==> config.mk <==
export PLATFORM = asap7
export DESIGN_NAME = decode_stage_nw
export DESIGN_NICKNAME = d
export VERILOG_FILES = /design/src/rtl/decode_pkg.sv /design/src/rtl/decode_lane.sv /design/src/rtl/decode_stage_nw.sv
export SDC_FILE = /design/constraint.sdc
export NUM_CORES = 1
export LEC_CHECK = 0
export ABC_AREA = 1
export BUFFER_PORTS_ARGS = -buffer_cell BUFx2_ASAP7_75t_R
export CAP_MARGIN = 20
export CORE_UTILIZATION = 55
export CORNER = WC
export CTS_CLUSTER_SIZE = 24
export DETAILED_ROUTE_END_ITERATION = 10
export PLACE_DENSITY_LB_ADDON = 0.2
export SYNTH_ARGS = -nofsm -noshare
export SYNTH_HDL_FRONTEND = slang
export SYNTH_SLANG_ARGS = --single-unit
==> constraint.sdc <==
# times in ps, capacitances in fF
create_clock -name clk -period 890 [get_ports clk]
set_input_delay 44.5 -clock clk [delete_from_list [all_inputs] [get_ports clk]]
set_output_delay 44.5 -clock clk [all_outputs]
set_load 0.5 [all_outputs]
==> src/rtl/decode_pkg.sv <==
// Shared opcode constants, instruction field positions and the per-lane decode record
// used by the decode_stage_nw slice.
package decode_pkg;

   localparam logic [6:0] OP_R     = 7'b0110011;
   localparam logic [6:0] OP_I     = 7'b0010011;
   localparam logic [6:0] OP_LOAD  = 7'b0000011;
   localparam logic [6:0] OP_STORE = 7'b0100011;

   localparam int OPC_LSB = 0;
   localparam int RD_LSB  = 7;
   localparam int F3_LSB  = 12;
   localparam int RS1_LSB = 15;
   localparam int RS2_LSB = 20;
   localparam int F7_LSB  = 25;

   localparam int OPC_W = 7;
   localparam int REG_W = 5;
   localparam int F3_W  = 3;
   localparam int F7_W  = 7;

   typedef struct packed {
      logic [OPC_W-1:0] opcode;
      logic [F3_W-1:0]  func3;
      logic [F7_W-1:0]  func7;
      logic [REG_W-1:0] rs1;
      logic [REG_W-1:0] rs2;
      logic [REG_W-1:0] rd;
      logic             illegal;
   } lane_dec_t;

   function automatic logic is_supported(input logic [OPC_W-1:0] op);
      return (op == OP_R) || (op == OP_I) || (op == OP_LOAD) || (op == OP_STORE);
   endfunction

endpackage

==> src/rtl/decode_lane.sv <==
// Combinational single-lane field split and illegal-opcode detection.
// DECODE_IMM_EN adds the sign-extended immediate output.
module decode_lane
   import decode_pkg::*;
#(
   parameter int XLEN = 32
) (
   input  logic [XLEN-1:0] instr,
   input  logic            lane_vld,
   output lane_dec_t       dec,
`ifdef DECODE_IMM_EN
   output logic [XLEN-1:0] imm,
`endif
   output logic [XLEN-1:0] instr_o
);

   // NOTE: every output gets a default before the conditional so no latch is inferred.
   always_comb begin
      dec     = '0;
      instr_o = '0;
      if (lane_vld) begin
         dec.opcode  = instr[OPC_LSB +: OPC_W];
         dec.rd      = instr[RD_LSB  +: REG_W];
         dec.func3   = instr[F3_LSB  +: F3_W];
         dec.rs1     = instr[RS1_LSB +: REG_W];
         dec.rs2     = instr[RS2_LSB +: REG_W];
         dec.func7   = instr[F7_LSB  +: F7_W];
         dec.illegal = !is_supported(instr[OPC_LSB +: OPC_W]);
         instr_o     = instr;
      end
   end

`ifdef DECODE_IMM_EN
   always_comb begin
      imm = '0;
      if (lane_vld) begin
         case (instr[OPC_LSB +: OPC_W])
            OP_I, OP_LOAD: imm = {{(XLEN-12){instr[31]}}, instr[31:20]};
            OP_STORE:      imm = {{(XLEN-12){instr[31]}}, instr[31:25], instr[11:7]};
            default:       imm = '0;
         endcase
      end
   end
`endif

endmodule

==> src/rtl/decode_stage_nw.sv <==
// Registered N-wide decode stage: per-lane decode, output register plus 2-entry skid
// buffer behind a registered valid/ready handshake. DECODE_IMM_EN adds imm_o.
module decode_stage_nw
   import decode_pkg::*;
#(
   parameter int ISSUE_W = 2,
   parameter int XLEN    = 32,
   parameter int PC_W    = 7,
   parameter int CNT_W   = 32
) (
   input  logic                    clk,
   input  logic                    rst,
   input  logic                    flush_i,
   input  logic                    in_valid,
   output logic                    in_ready,
   input  logic [ISSUE_W*XLEN-1:0] instr_i,
   input  logic [ISSUE_W*PC_W-1:0] pc_i,
   input  logic [ISSUE_W-1:0]      lane_vld_i,
   input  logic [CNT_W-1:0]        c_i,
   output logic                    out_valid,
   input  logic                    out_ready,
   output logic [ISSUE_W*7-1:0]    opcode_o,
   output logic [ISSUE_W*3-1:0]    func3_o,
   output logic [ISSUE_W*7-1:0]    func7_o,
   output logic [ISSUE_W*5-1:0]    rs1_o,
   output logic [ISSUE_W*5-1:0]    rs2_o,
   output logic [ISSUE_W*5-1:0]    rd_o,
   output logic [ISSUE_W*XLEN-1:0] instr_o,
   output logic [ISSUE_W*PC_W-1:0] pc_o,
   output logic [ISSUE_W-1:0]      lane_vld_o,
   output logic [ISSUE_W-1:0]      illegal_o,
`ifdef DECODE_IMM_EN
   output logic [ISSUE_W*XLEN-1:0] imm_o,
`endif
   output logic [CNT_W-1:0]        c_o
);

   typedef struct packed {
      logic [ISSUE_W*7-1:0]    opcode;
      logic [ISSUE_W*3-1:0]    func3;
      logic [ISSUE_W*7-1:0]    func7;
      logic [ISSUE_W*5-1:0]    rs1;
      logic [ISSUE_W*5-1:0]    rs2;
      logic [ISSUE_W*5-1:0]    rd;
      logic [ISSUE_W*XLEN-1:0] instr;
      logic [ISSUE_W*PC_W-1:0] pc;
      logic [ISSUE_W-1:0]      lane_vld;
      logic [ISSUE_W-1:0]      illegal;
`ifdef DECODE_IMM_EN
      logic [ISSUE_W*XLEN-1:0] imm;
`endif
      logic [CNT_W-1:0]        c;
   } bundle_t;

   lane_dec_t        dec       [ISSUE_W];
   logic [XLEN-1:0]  lane_inst [ISSUE_W];
`ifdef DECODE_IMM_EN
   logic [XLEN-1:0]  lane_imm  [ISSUE_W];
`endif

   for (genvar k = 0; k < ISSUE_W; k++) begin : g_lane
      decode_lane #(.XLEN(XLEN)) u_lane (
         .instr    (instr_i[k*XLEN +: XLEN]),
         .lane_vld (lane_vld_i[k]),
         .dec      (dec[k]),
`ifdef DECODE_IMM_EN
         .imm      (lane_imm[k]),
`endif
         .instr_o  (lane_inst[k])
      );
   end

   bundle_t in_bundle;

   always_comb begin
      in_bundle          = '0;
      in_bundle.pc       = pc_i;
      in_bundle.lane_vld = lane_vld_i;
      in_bundle.c        = c_i;
      for (int k = 0; k < ISSUE_W; k++) begin
         in_bundle.opcode[k*7 +: 7]       = dec[k].opcode;
         in_bundle.func3[k*3 +: 3]        = dec[k].func3;
         in_bundle.func7[k*7 +: 7]        = dec[k].func7;
         in_bundle.rs1[k*5 +: 5]          = dec[k].rs1;
         in_bundle.rs2[k*5 +: 5]          = dec[k].rs2;
         in_bundle.rd[k*5 +: 5]           = dec[k].rd;
         in_bundle.illegal[k]             = dec[k].illegal;
         in_bundle.instr[k*XLEN +: XLEN]  = lane_inst[k];
`ifdef DECODE_IMM_EN
         in_bundle.imm[k*XLEN +: XLEN]    = lane_imm[k];
`endif
      end
   end

   bundle_t    out_q;
   bundle_t    skid_q [2];
   logic [1:0] skid_cnt;
   logic [1:0] next_cnt;
   logic       accept;
   logic       out_load;

   always_comb begin
      accept   = in_valid && in_ready;
      out_load = !out_valid || out_ready;
      if (out_load)
         next_cnt = (skid_cnt == 2'd0) ? 2'd0 : skid_cnt - 2'd1 + {1'b0, accept};
      else
         next_cnt = skid_cnt + {1'b0, accept};
   end

   // NOTE: state registers use non-blocking assignments so every flop samples pre-edge values.
   always_ff @(posedge clk or posedge rst) begin
      if (rst) begin
         out_valid <= 1'b0;
         skid_cnt  <= 2'd0;
         in_ready  <= 1'b0;
         out_q     <= '0;
      end else if (flush_i) begin
         out_valid <= 1'b0;
         skid_cnt  <= 2'd0;
         in_ready  <= 1'b1;
      end else begin
         skid_cnt <= next_cnt;
         in_ready <= (next_cnt != 2'd2);
         if (out_load) begin
            if (skid_cnt != 2'd0) begin
               out_q     <= skid_q[0];
               out_valid <= 1'b1;
            end else if (accept) begin
               out_q     <= in_bundle;
               out_valid <= 1'b1;
            end else begin
               out_valid <= 1'b0;
            end
         end
      end
   end

   // NOTE: skid payload is not reset; skid_cnt alone decides which entries are meaningful.
   always_ff @(posedge clk) begin
      if (!flush_i) begin
         if (out_load && skid_cnt != 2'd0) begin
            if (skid_cnt == 2'd2)
               skid_q[0] <= skid_q[1];
            if (accept)
               skid_q[skid_cnt[1]] <= in_bundle;
         end else if (!out_load && accept) begin
            skid_q[skid_cnt[0]] <= in_bundle;
         end
      end
   end

   assign opcode_o   = out_q.opcode;
   assign func3_o    = out_q.func3;
   assign func7_o    = out_q.func7;
   assign rs1_o      = out_q.rs1;
   assign rs2_o      = out_q.rs2;
   assign rd_o       = out_q.rd;
   assign instr_o    = out_q.instr;
   assign pc_o       = out_q.pc;
   assign lane_vld_o = out_q.lane_vld;
   assign illegal_o  = out_q.illegal;
`ifdef DECODE_IMM_EN
   assign imm_o      = out_q.imm;
`endif
   assign c_o        = out_q.c;

endmodule

==> run summary, run 1 <==
The flow ran to the end, and the final reports show no timing, DRC or antenna violations. The simple-gate portion of the synthesized area is 23.7%. The register area came out at 173 um^2. The complex-gate fraction of the synthesized area is between 20 and 30%.

The post-synthesis cell count is around 3300. The overall die height is about 31 um. The final total power is 1.98 mW. The maximum number of pins on one net before global-route repair came out at a little under 90. The number of core rows is around 110.

The power per unit of standard cell area is between 3000 and 4000 nW/um^2. The total clock sinks came out at about 540. Timing would allow up to 1390 MHz. The critical path required time came out at between 1000 and 1500 ps.

The top cell types in the final layout, fill and taps aside, are 569 x BUFx2_ASAP7_75t_R, 401 x INVx1_ASAP7_75t_R, 394 x AOI21x1_ASAP7_75t_R. The number of warning messages in the yosys log is 1. In this run the remaining antenna-violating nets after routing total 0. The number of endpoints with negative hold slack in the final report is 0. The maximum level of the CTS H-tree came out at 1. The M4 routed wirelength came out at approximately 900 um. The area of the multi-input gates is around 240 um^2.

The worst-case clock buffer depth came out at 3. The critical path goes through NOR2x2, NAND2x2, NOR2x2, OAI21x1, BUFx5, BUFx6f, NAND3x1, OAI21x1. The number of buffers inserted during clock tree synthesis came out at 30. The final net count came out at 3970. The starting density of the core is between 50 and 60%. The wire length of the first global-routing pass came out at about 15000 um.

The filler cell count is around 4000. The total track usage came out at between 10% and 20%. In this design, the largest share of critical-path delay is due to buffers and inverters. At the later pin of the worst-skew pair, clock insertion delay measures between 100 and 150 ps. In the detailed route, the total length drawn on M3 is approximately 5100 um. The count of inserted antenna diode cells came out at 0. For the pin with the worst max-slew slack, the measured transition is 298 ps.

The routed design could run at a clock period as short as ~700 ps. Max-cap violations in this run came to 0. The mean number of vias per cell is 7.52. The largest stage delay on the critical path came out at ~140 ps. The worst clock skew is about 16 ps. Routability-driven placement finished with a final weighted congestion of 0.559. The count of vias placed by the detailed router is between 30000 and 40000.

The share of cells above drive strength 1 came out at between 20 and 30%. The global route total overflow came out at 0. The max-slew violation total from the final report is 0. The flip-flop and latch count after synthesis is between 500 and 600. The final clock period utilization by the worst path came out at 80.9%. The slowest stage of the critical path belongs to the cell BUFx6f_ASAP7_75t_R. The root buffer cell is BUFx8_ASAP7_75t_R. After synthesis, flip-flops and latches occupy between 30% and 40% of the total area.

In this run the standard cell core region covers 808 um^2. The worst setup path is captured at a flip-flop. The routed design has ~9800 um of wire.

The tightest min-delay check is of the input port to flip-flop type. The maximum VDD drop is about 1.9 mV. Setup repair after global routing left no endpoint under its margin.

The number of top-level pins came out at slightly below 300. The worst setup path is of the flip-flop to flip-flop kind. The length of the first detailed-routing pass in iterations is 5. TritonCTS built the clock tree. The cell count after placement is 3828. The number of failing setup endpoints in the final timing report came out at 0.

The leakage power summed over all cells is between 5000 and 6000 nW. The area share of xor/xnor cells in the synthesized design came out at less than 1%. Summing the areas of all fa, ha and maj instances in the mapped netlist gives 0% of the synthesized area. After clock tree synthesis, the clock-pin slew on the worst setup and hold paths is ~26 ps.

The number of design-rule violations left by the first detailed-router iteration came out at 602. Leaving out fill and tap cells, the most frequent cell in the layout is BUFx2_ASAP7_75t_R. The post-route DRC violation count came out at 0.

The area share of the largest cell type after synthesis is 23.1%. The floorplan step defined a die boundary enclosing roughly 940 um^2. After synthesis, the largest family of logic cells by area is compound AO/OA/AOI/OAI gates. The kind of start point of the critical path is a flip-flop. The via count of the first global-routing pass is roughly 30000.

Each instance of the synthesized netlist takes up on average between 0.1 and 0.15 um^2. The final HPWL from detailed placement is 6340 um. The number of non-filler instances in the completed layout came out at slightly above 4000.

The distinct cell type count of the synthesized netlist is 26. The top fanout value on the critical path is 58. After routing, the total negative slack on setup checks comes to 0 ps.

The wire length the detailed router placed on M2 is 3580 um. The die extent in x is a little over 30 um. Yosys attributes the largest share of cell area to DFFHQNx1_ASAP7_75t_R 23%, DFFASRHQNx1_ASAP7_75t_R 15%, AOI21x1_ASAP7_75t_R 10%. The average wire length per cell after detail routing is between 2 and 2.5 um.

The cell area after synthesis came out at about 450 um^2. The normalized max-slew margin came out at 6.88%. The post-synthesis to final-layout area growth is 12.4%. Input and output buffers added on the ports amount to just under 300. For the worst setup path, the data arrival time is 835 ps.

The number of buffers and inverters on the critical path is 2. The largest total area in the synthesized netlist belongs to DFFHQNx1_ASAP7_75t_R.
-- sequential cells by signal, indices dropped and copies added, names as in the netlist, 14 cells and up --
signal and flops:
opcode_o 14, pc_o 14, c_o 32, instr_o 64
skid_q 356, func7_o 14
-- synthesized netlist by cell type (all sizes together) --
| library cell | number |
|---|---|
| AND2 | 200 |
| AND3 | 105 |
| AO21 | 55 |
| AOI21 | 394 |
| AOI211 | 46 |
| AOI22 | 128 |
| BUF | 264 |
| DFFASRHQN | 182 |
| DFFHQN | 356 |
| INV | 407 |
| NAND2 | 303 |
| NAND3 | 274 |
| NOR2 | 89 |
| NOR3 | 2 |
| OA21 | 131 |
| OAI21 | 347 |
| OAI22 | 2 |
| OR2 | 2 |
| OR3 | 9 |
| TIEHI | 1 |
| XOR2 | 1 |
-- final cells by class --
type                            instances  share of cell area, %
Multi-Input combinational cell       2088                   47.2
Sequential cell                       538                   34.2
Timing Repair Buffer                  606                   9.14
Inverter                              407                   3.58
Clock buffer                           49                   2.63
Tie cell                              182                   1.58
Tap cell                              263                   1.52
Clock inverter                          7                  0.124
-- metal layers --
metal	track usage, %	up-vias	share of wire [%]
M1	-	11800	-
M2	29.1	17400	36
M3	27.6	1658	52
M4	2.07	221	9.2
M5	1.93	0	2.4
M6	0	0	0
M7	0	-	0
-- through the flow --
step           worst slack [ps]  util [%]  hold WS [ps]  instance area, um^2
3_5_place_dp                186      58.4          73.8                  472
4_1_cts                     186      62.4         0.161                  505
5_1_grt                     148      62.5        0.0405                  505
3_3_place_gp                198      58.4          74.7                  472
2_1_floorplan               421         -          37.7                  457
6_report                    170      62.5          5.58                  505
-- worst paths after layout --
kind	from	endpoint	slack (ps)	depth (start not counted)
max in group asynchronous	rst	c_o[19]	772	5
worst max-delay path	out_valid	skid_q[0][110]	170	8
min in group asynchronous	rst	instr_o[61]	13	5
worst min-delay path	instr_i[44]	skid_q[1][161]	6	5
worst min register to register	skid_q[0][0]	skid_q[0][0]	79	1
worst max register to register	out_valid	skid_q[0][110]	170	8
-- power by group --
group / total [mW] / switching, mW / internal, mW
Combinational: 0.602 / 0.321 / 0.277
Sequential: 0.929 / 0.106 / 0.822
Clock: 0.449 / 0.198 / 0.251
Total: 1.98 / 0.625 / 1.35
-- kinds of logic after synthesis --
kind of cell              count (synthesis)
other                                     1
DFF                                     538
AOI/OAI and AO/OA                      1103
and+or+nand+nor                         984
xor gates and xnor gates                  1
buffers and inverters                   671
-- worst min-delay path: stages --
cell and delay (ps):
BUFx2_ASAP7_75t_R 23, BUFx2_ASAP7_75t_R 26, AND2x2_ASAP7_75t_R 37, AOI21x1_ASAP7_75t_R 28, AOI21x1_ASAP7_75t_R 17
-- repair_timing --
item                                   in CTS  in global routing
hold buffers                              253                  3
setup buffers                               0                  0
endpoints found under the hold margin     583                  3
Power figures use the tool's default switching activity.
==> run 2, diff against run 1 <==
--- a/config.mk
+++ b/config.mk
@@ -5,10 +5,10 @@
 export SDC_FILE = /design/constraint.sdc
 export NUM_CORES = 1
 export LEC_CHECK = 0
-export ABC_AREA = 1
+export ABC_AREA = 0
 export BUFFER_PORTS_ARGS = -buffer_cell BUFx2_ASAP7_75t_R
 export CAP_MARGIN = 20
-export CORE_UTILIZATION = 55
+export CORE_UTILIZATION = 54
 export CORNER = WC
 export CTS_CLUSTER_SIZE = 24
 export DETAILED_ROUTE_END_ITERATION = 10
==> constraint.sdc (replaced) <==
# times in ps, capacitances in fF
create_clock -name clk -period 635 [get_ports clk]
set_input_delay 31.75 -clock clk [delete_from_list [all_inputs] [get_ports clk]]
set_output_delay 31.75 -clock clk [all_outputs]
set_load 0.5 [all_outputs]
==> run summary, run 2 <==
Status: complete, but fails checks (was finished clean). The final reports fail on slew limit. The number of antenna-violating nets in the routed design came out at 0 (unchanged). The worst clock skew is 17.8 ps (was 15.9 ps). List of most frequent post-synthesis cells: 412 x INVx1_ASAP7_75t_R, 356 x DFFHQNx1_ASAP7_75t_R, 305 x AOI21x1_ASAP7_75t_R (was 403 x INVx1_ASAP7_75t_R, 394 x AOI21x1_ASAP7_75t_R, 356 x DFFHQNx1_ASAP7_75t_R). The wire length of the first global-routing pass is 14900 um (was 15500 um). The most instantiated library cell after synthesis is INVx1_ASAP7_75t_R (unchanged).

The starting density of the core came to 54.4% (was 55.6%). The filler cell count was 3646 (was 4044). The largest stage delay on the critical path is 138 ps (was 137 ps).

The distinct cell type count of the synthesized netlist was 31 (was 26). The kind of start point of the critical path is a flip-flop (unchanged). The number of non-filler instances in the completed layout came to 3723 (was 4140). The worst setup path category is flip-flop to flip-flop (unchanged). The critical path data arrival time is 736 ps (was 835 ps). The normalized max-slew margin was -0.622% (was 6.88%). The largest register by flop count is skid_q (unchanged). The clock latency on the worst-skew pair is 148 ps (about the same).

The mean number of vias per cell is 8.07 (was 7.52). The count of buffers inserted at the top-level ports is 296 (unchanged). Commonest non-fill, non-tap cells in the layout: 689 x BUFx2_ASAP7_75t_R, 410 x INVx1_ASAP7_75t_R, 356 x DFFHQNx1_ASAP7_75t_R (was 569 x BUFx2_ASAP7_75t_R, 401 x INVx1_ASAP7_75t_R, 394 x AOI21x1_ASAP7_75t_R). The final HPWL from detailed placement came out at 5850 um (was 6340 um). The proportion of register bits with asynchronous set or reset after synthesis was 33.8% (unchanged).

The root buffer cell is BUFx8_ASAP7_75t_R (unchanged). The die area came out at 850 um^2 (was 935 um^2). The die extent in x came to 29.2 um (was 30.6 um). The count of vias placed by the detailed router came out at 30100 (was 31100). The average wire length per cell after detail routing came out at 2.59 um (was 2.37 um). The total clock sinks is 538 (unchanged). The clock tree from TritonCTS is built (unchanged). Biggest area contributors in the synthesized netlist: DFFHQNx1_ASAP7_75t_R 26%, DFFASRHQNx1_ASAP7_75t_R 17%, AOI21x1_ASAP7_75t_R 8.9% (was DFFHQNx1_ASAP7_75t_R 23%, DFFASRHQNx1_ASAP7_75t_R 15%, AOI21x1_ASAP7_75t_R 10%). The post-synthesis cell count came out at 2804 (was 3298). The area share of the largest cell type after synthesis was 26.1% (was 23.1%).

The number of top-level pins is 297 (unchanged). The via count of the first global-routing pass is 28100 (was 30200). The final total negative setup slack came out at 0 ps (unchanged). Setup repair after global routing missed its margin: no (unchanged). The number of endpoints with negative hold slack in the final report came out at 0 (unchanged). The transition time at the pin with the least slew margin is 322 ps (was 298 ps). The reported max-cap violation count is 0 (unchanged).

The biggest area consumer among synthesized cells is DFFHQNx1_ASAP7_75t_R (unchanged). The number of design-rule violations left by the first detailed-router iteration is 923 (was 602). The last weighted congestion value of the routability-driven placer came out at 0.562 (was 0.559). The cell area after synthesis came out at 398 um^2 (was 449 um^2). The final clock period utilization by the worst path is 97.7% (was 80.9%). The max-slew violation total from the final report came out at 14 (was 0). The share of cells above drive strength 1 was 28.5% (was 26.0%). The cell at the slowest stage of the critical path is DFFASRHQNx1_ASAP7_75t_R (was BUFx6f_ASAP7_75t_R). The count of inserted antenna diode cells is 0 (unchanged). The length of the first detailed-routing pass in iterations came out at 5 (unchanged). The register area came to 173 um^2 (unchanged). The overall die height is 29.2 um (was 30.6 um). The number of warning messages in the yosys log came out at 1 (unchanged). The fmax came to 1610 MHz (was 1390 MHz). The power per unit of standard cell area was 5300 nW/um^2 (was 3920 nW/um^2). The portion of the post-synthesis area used by sequential elements came out at 43.4% (was 38.5%). The critical path required time came out at 751 ps (was 1004 ps). The top fanout value on the critical path came to 60 (was 58). The most common library cell in the layout ignoring fill and taps is BUFx2_ASAP7_75t_R (unchanged). The worst hold path class is input port to flip-flop (unchanged).

The post-route DRC violation count is 0 (unchanged). The number of failing setup endpoints in the final timing report came out at 0 (unchanged). The smallest hold slack came out at 4.64 ps (was 5.58 ps). The worst-case clock buffer depth is 3 (unchanged).

The final total power is 2.42 mW (was 1.98 mW). The wire length after detailed routing came to 9660 um (was 9810 um). The maximum number of pins on one net before global-route repair came out at 129 (was 87). The total core area came to 732 um^2 (was 808 um^2). The number of core rows came out at 100 (was 105).

The total track usage is 13.2% (was 12.6%). The area of the multi-input gates is 181 um^2 (was 238 um^2). The cell count after placement was 3292 (was 3828). The mean cell area of the mapped netlist is 0.142 um^2 (was 0.136 um^2).

The kind of end point of the critical path is a flip-flop (unchanged). The post-route minimum period came to 620 ps (was 720 ps). The flip-flop count of the largest register, all copies and words added is 356 (unchanged).

The flip-flop and latch count after synthesis is 538 (unchanged). The main flop type after synthesis is DFFHQNx1_ASAP7_75t_R (unchanged). The leakage power summed over all cells came out at 4600 nW (was 5620 nW). The final core area utilization came out at 62.3% (was 62.5%). The maximum VDD drop is 3.77 mV (was 1.90 mV). The global route total overflow came out at 0 (unchanged).

The maximum level of the CTS H-tree is 1 (unchanged). The final net count came out at 3565 (was 3970). The clock transition at the registers of the reported paths is 25 ps (was 26 ps). Series of cell instances along the critical path: NOR2x1, AO32x2, AOI22x1, BUFx6f, OA31x2 (was NOR2x2, NAND2x2, NOR2x2, OAI21x1, BUFx5, BUFx6f, NAND3x1, OAI21x1).

The post-synthesis to final-layout area growth came out at 14.6% (was 12.4%). The number of buffers inserted during clock tree synthesis is 31 (was 30).
run 2: path summary, 6_finish.rpt:
path,from,to,slack (ps),cells after the start
hold reg to reg,skid_q[1][105],skid_q[1][105],79,1
setup reg to reg,skid_cnt[1],skid_q[0][133],15,5
min in group asynchronous,rst,instr_o[20],29,6
hold / removal,instr_i[18],skid_q[1][137],5,6
max in group asynchronous,rst,instr_o[32],529,6
setup / recovery,skid_cnt[1],skid_q[0][133],15,5
run 2: cells by family after synthesis:
logic type             Yosys count  share of synthesized area [%]
AO/OA/AOI/OAI                 1046                           33.5
buffers and inverters          723                           11.2
other                            1                         0.0110
AND/OR/NAND/NOR                496                           11.9
flip-flops                     538                           43.4
run 2: cell type report:
type,instances,share of cell area (%)
Inverter,413,4.00
Clock buffer,40,2.35
Sequential cell,538,37.9
Tie cell,182,1.75
Timing Repair Buffer,740,12.4
Clock inverter,17,0.403
Tap cell,251,1.60
Multi-Input combinational cell,1542,39.6
run 2: timing repair:
| item | CTS | global route |
|---|---|---|
| setup buffers | 0 | 0 |
| setup endpoints to repair | 0 | 0 |
| hold buffers | 370 | 4 |
| hold endpoints to repair | 598 | 6 |
run 2: routing by layer:
layer	GRT usage (%)	up-vias	wire length, um
M1	-	11000	-
M2	30.9	16300	3350
M3	28.4	2405	4880
M4	2.30	290	1140
M5	2.53	2	287
M6	0	2	0
M7	0	-	3
run 2: where the power goes:
part / total, mW / switching [mW] / internal (mW) / leakage (nW)
clock: 0.571 / 0.282 / 0.288 / 251
sequential: 1.22 / 0.133 / 1.08 / 1590
combinational: 0.630 / 0.268 / 0.360 / 2760
run 2: worst max-delay path: cells and delay by family, from the launching register on:
family          cells  cell delay, ps
compound gates      3             239
buf+inv             1              81
flops               1             138
simple gates        1              52
run 2: metrics by stage:
step	area (um^2)	setup slack [ps]
finish	456	14.8
global route	456	29.7
CTS	456	61.6
detailed placement	416	70.5
global placement	416	84.6
floorplan	406	179
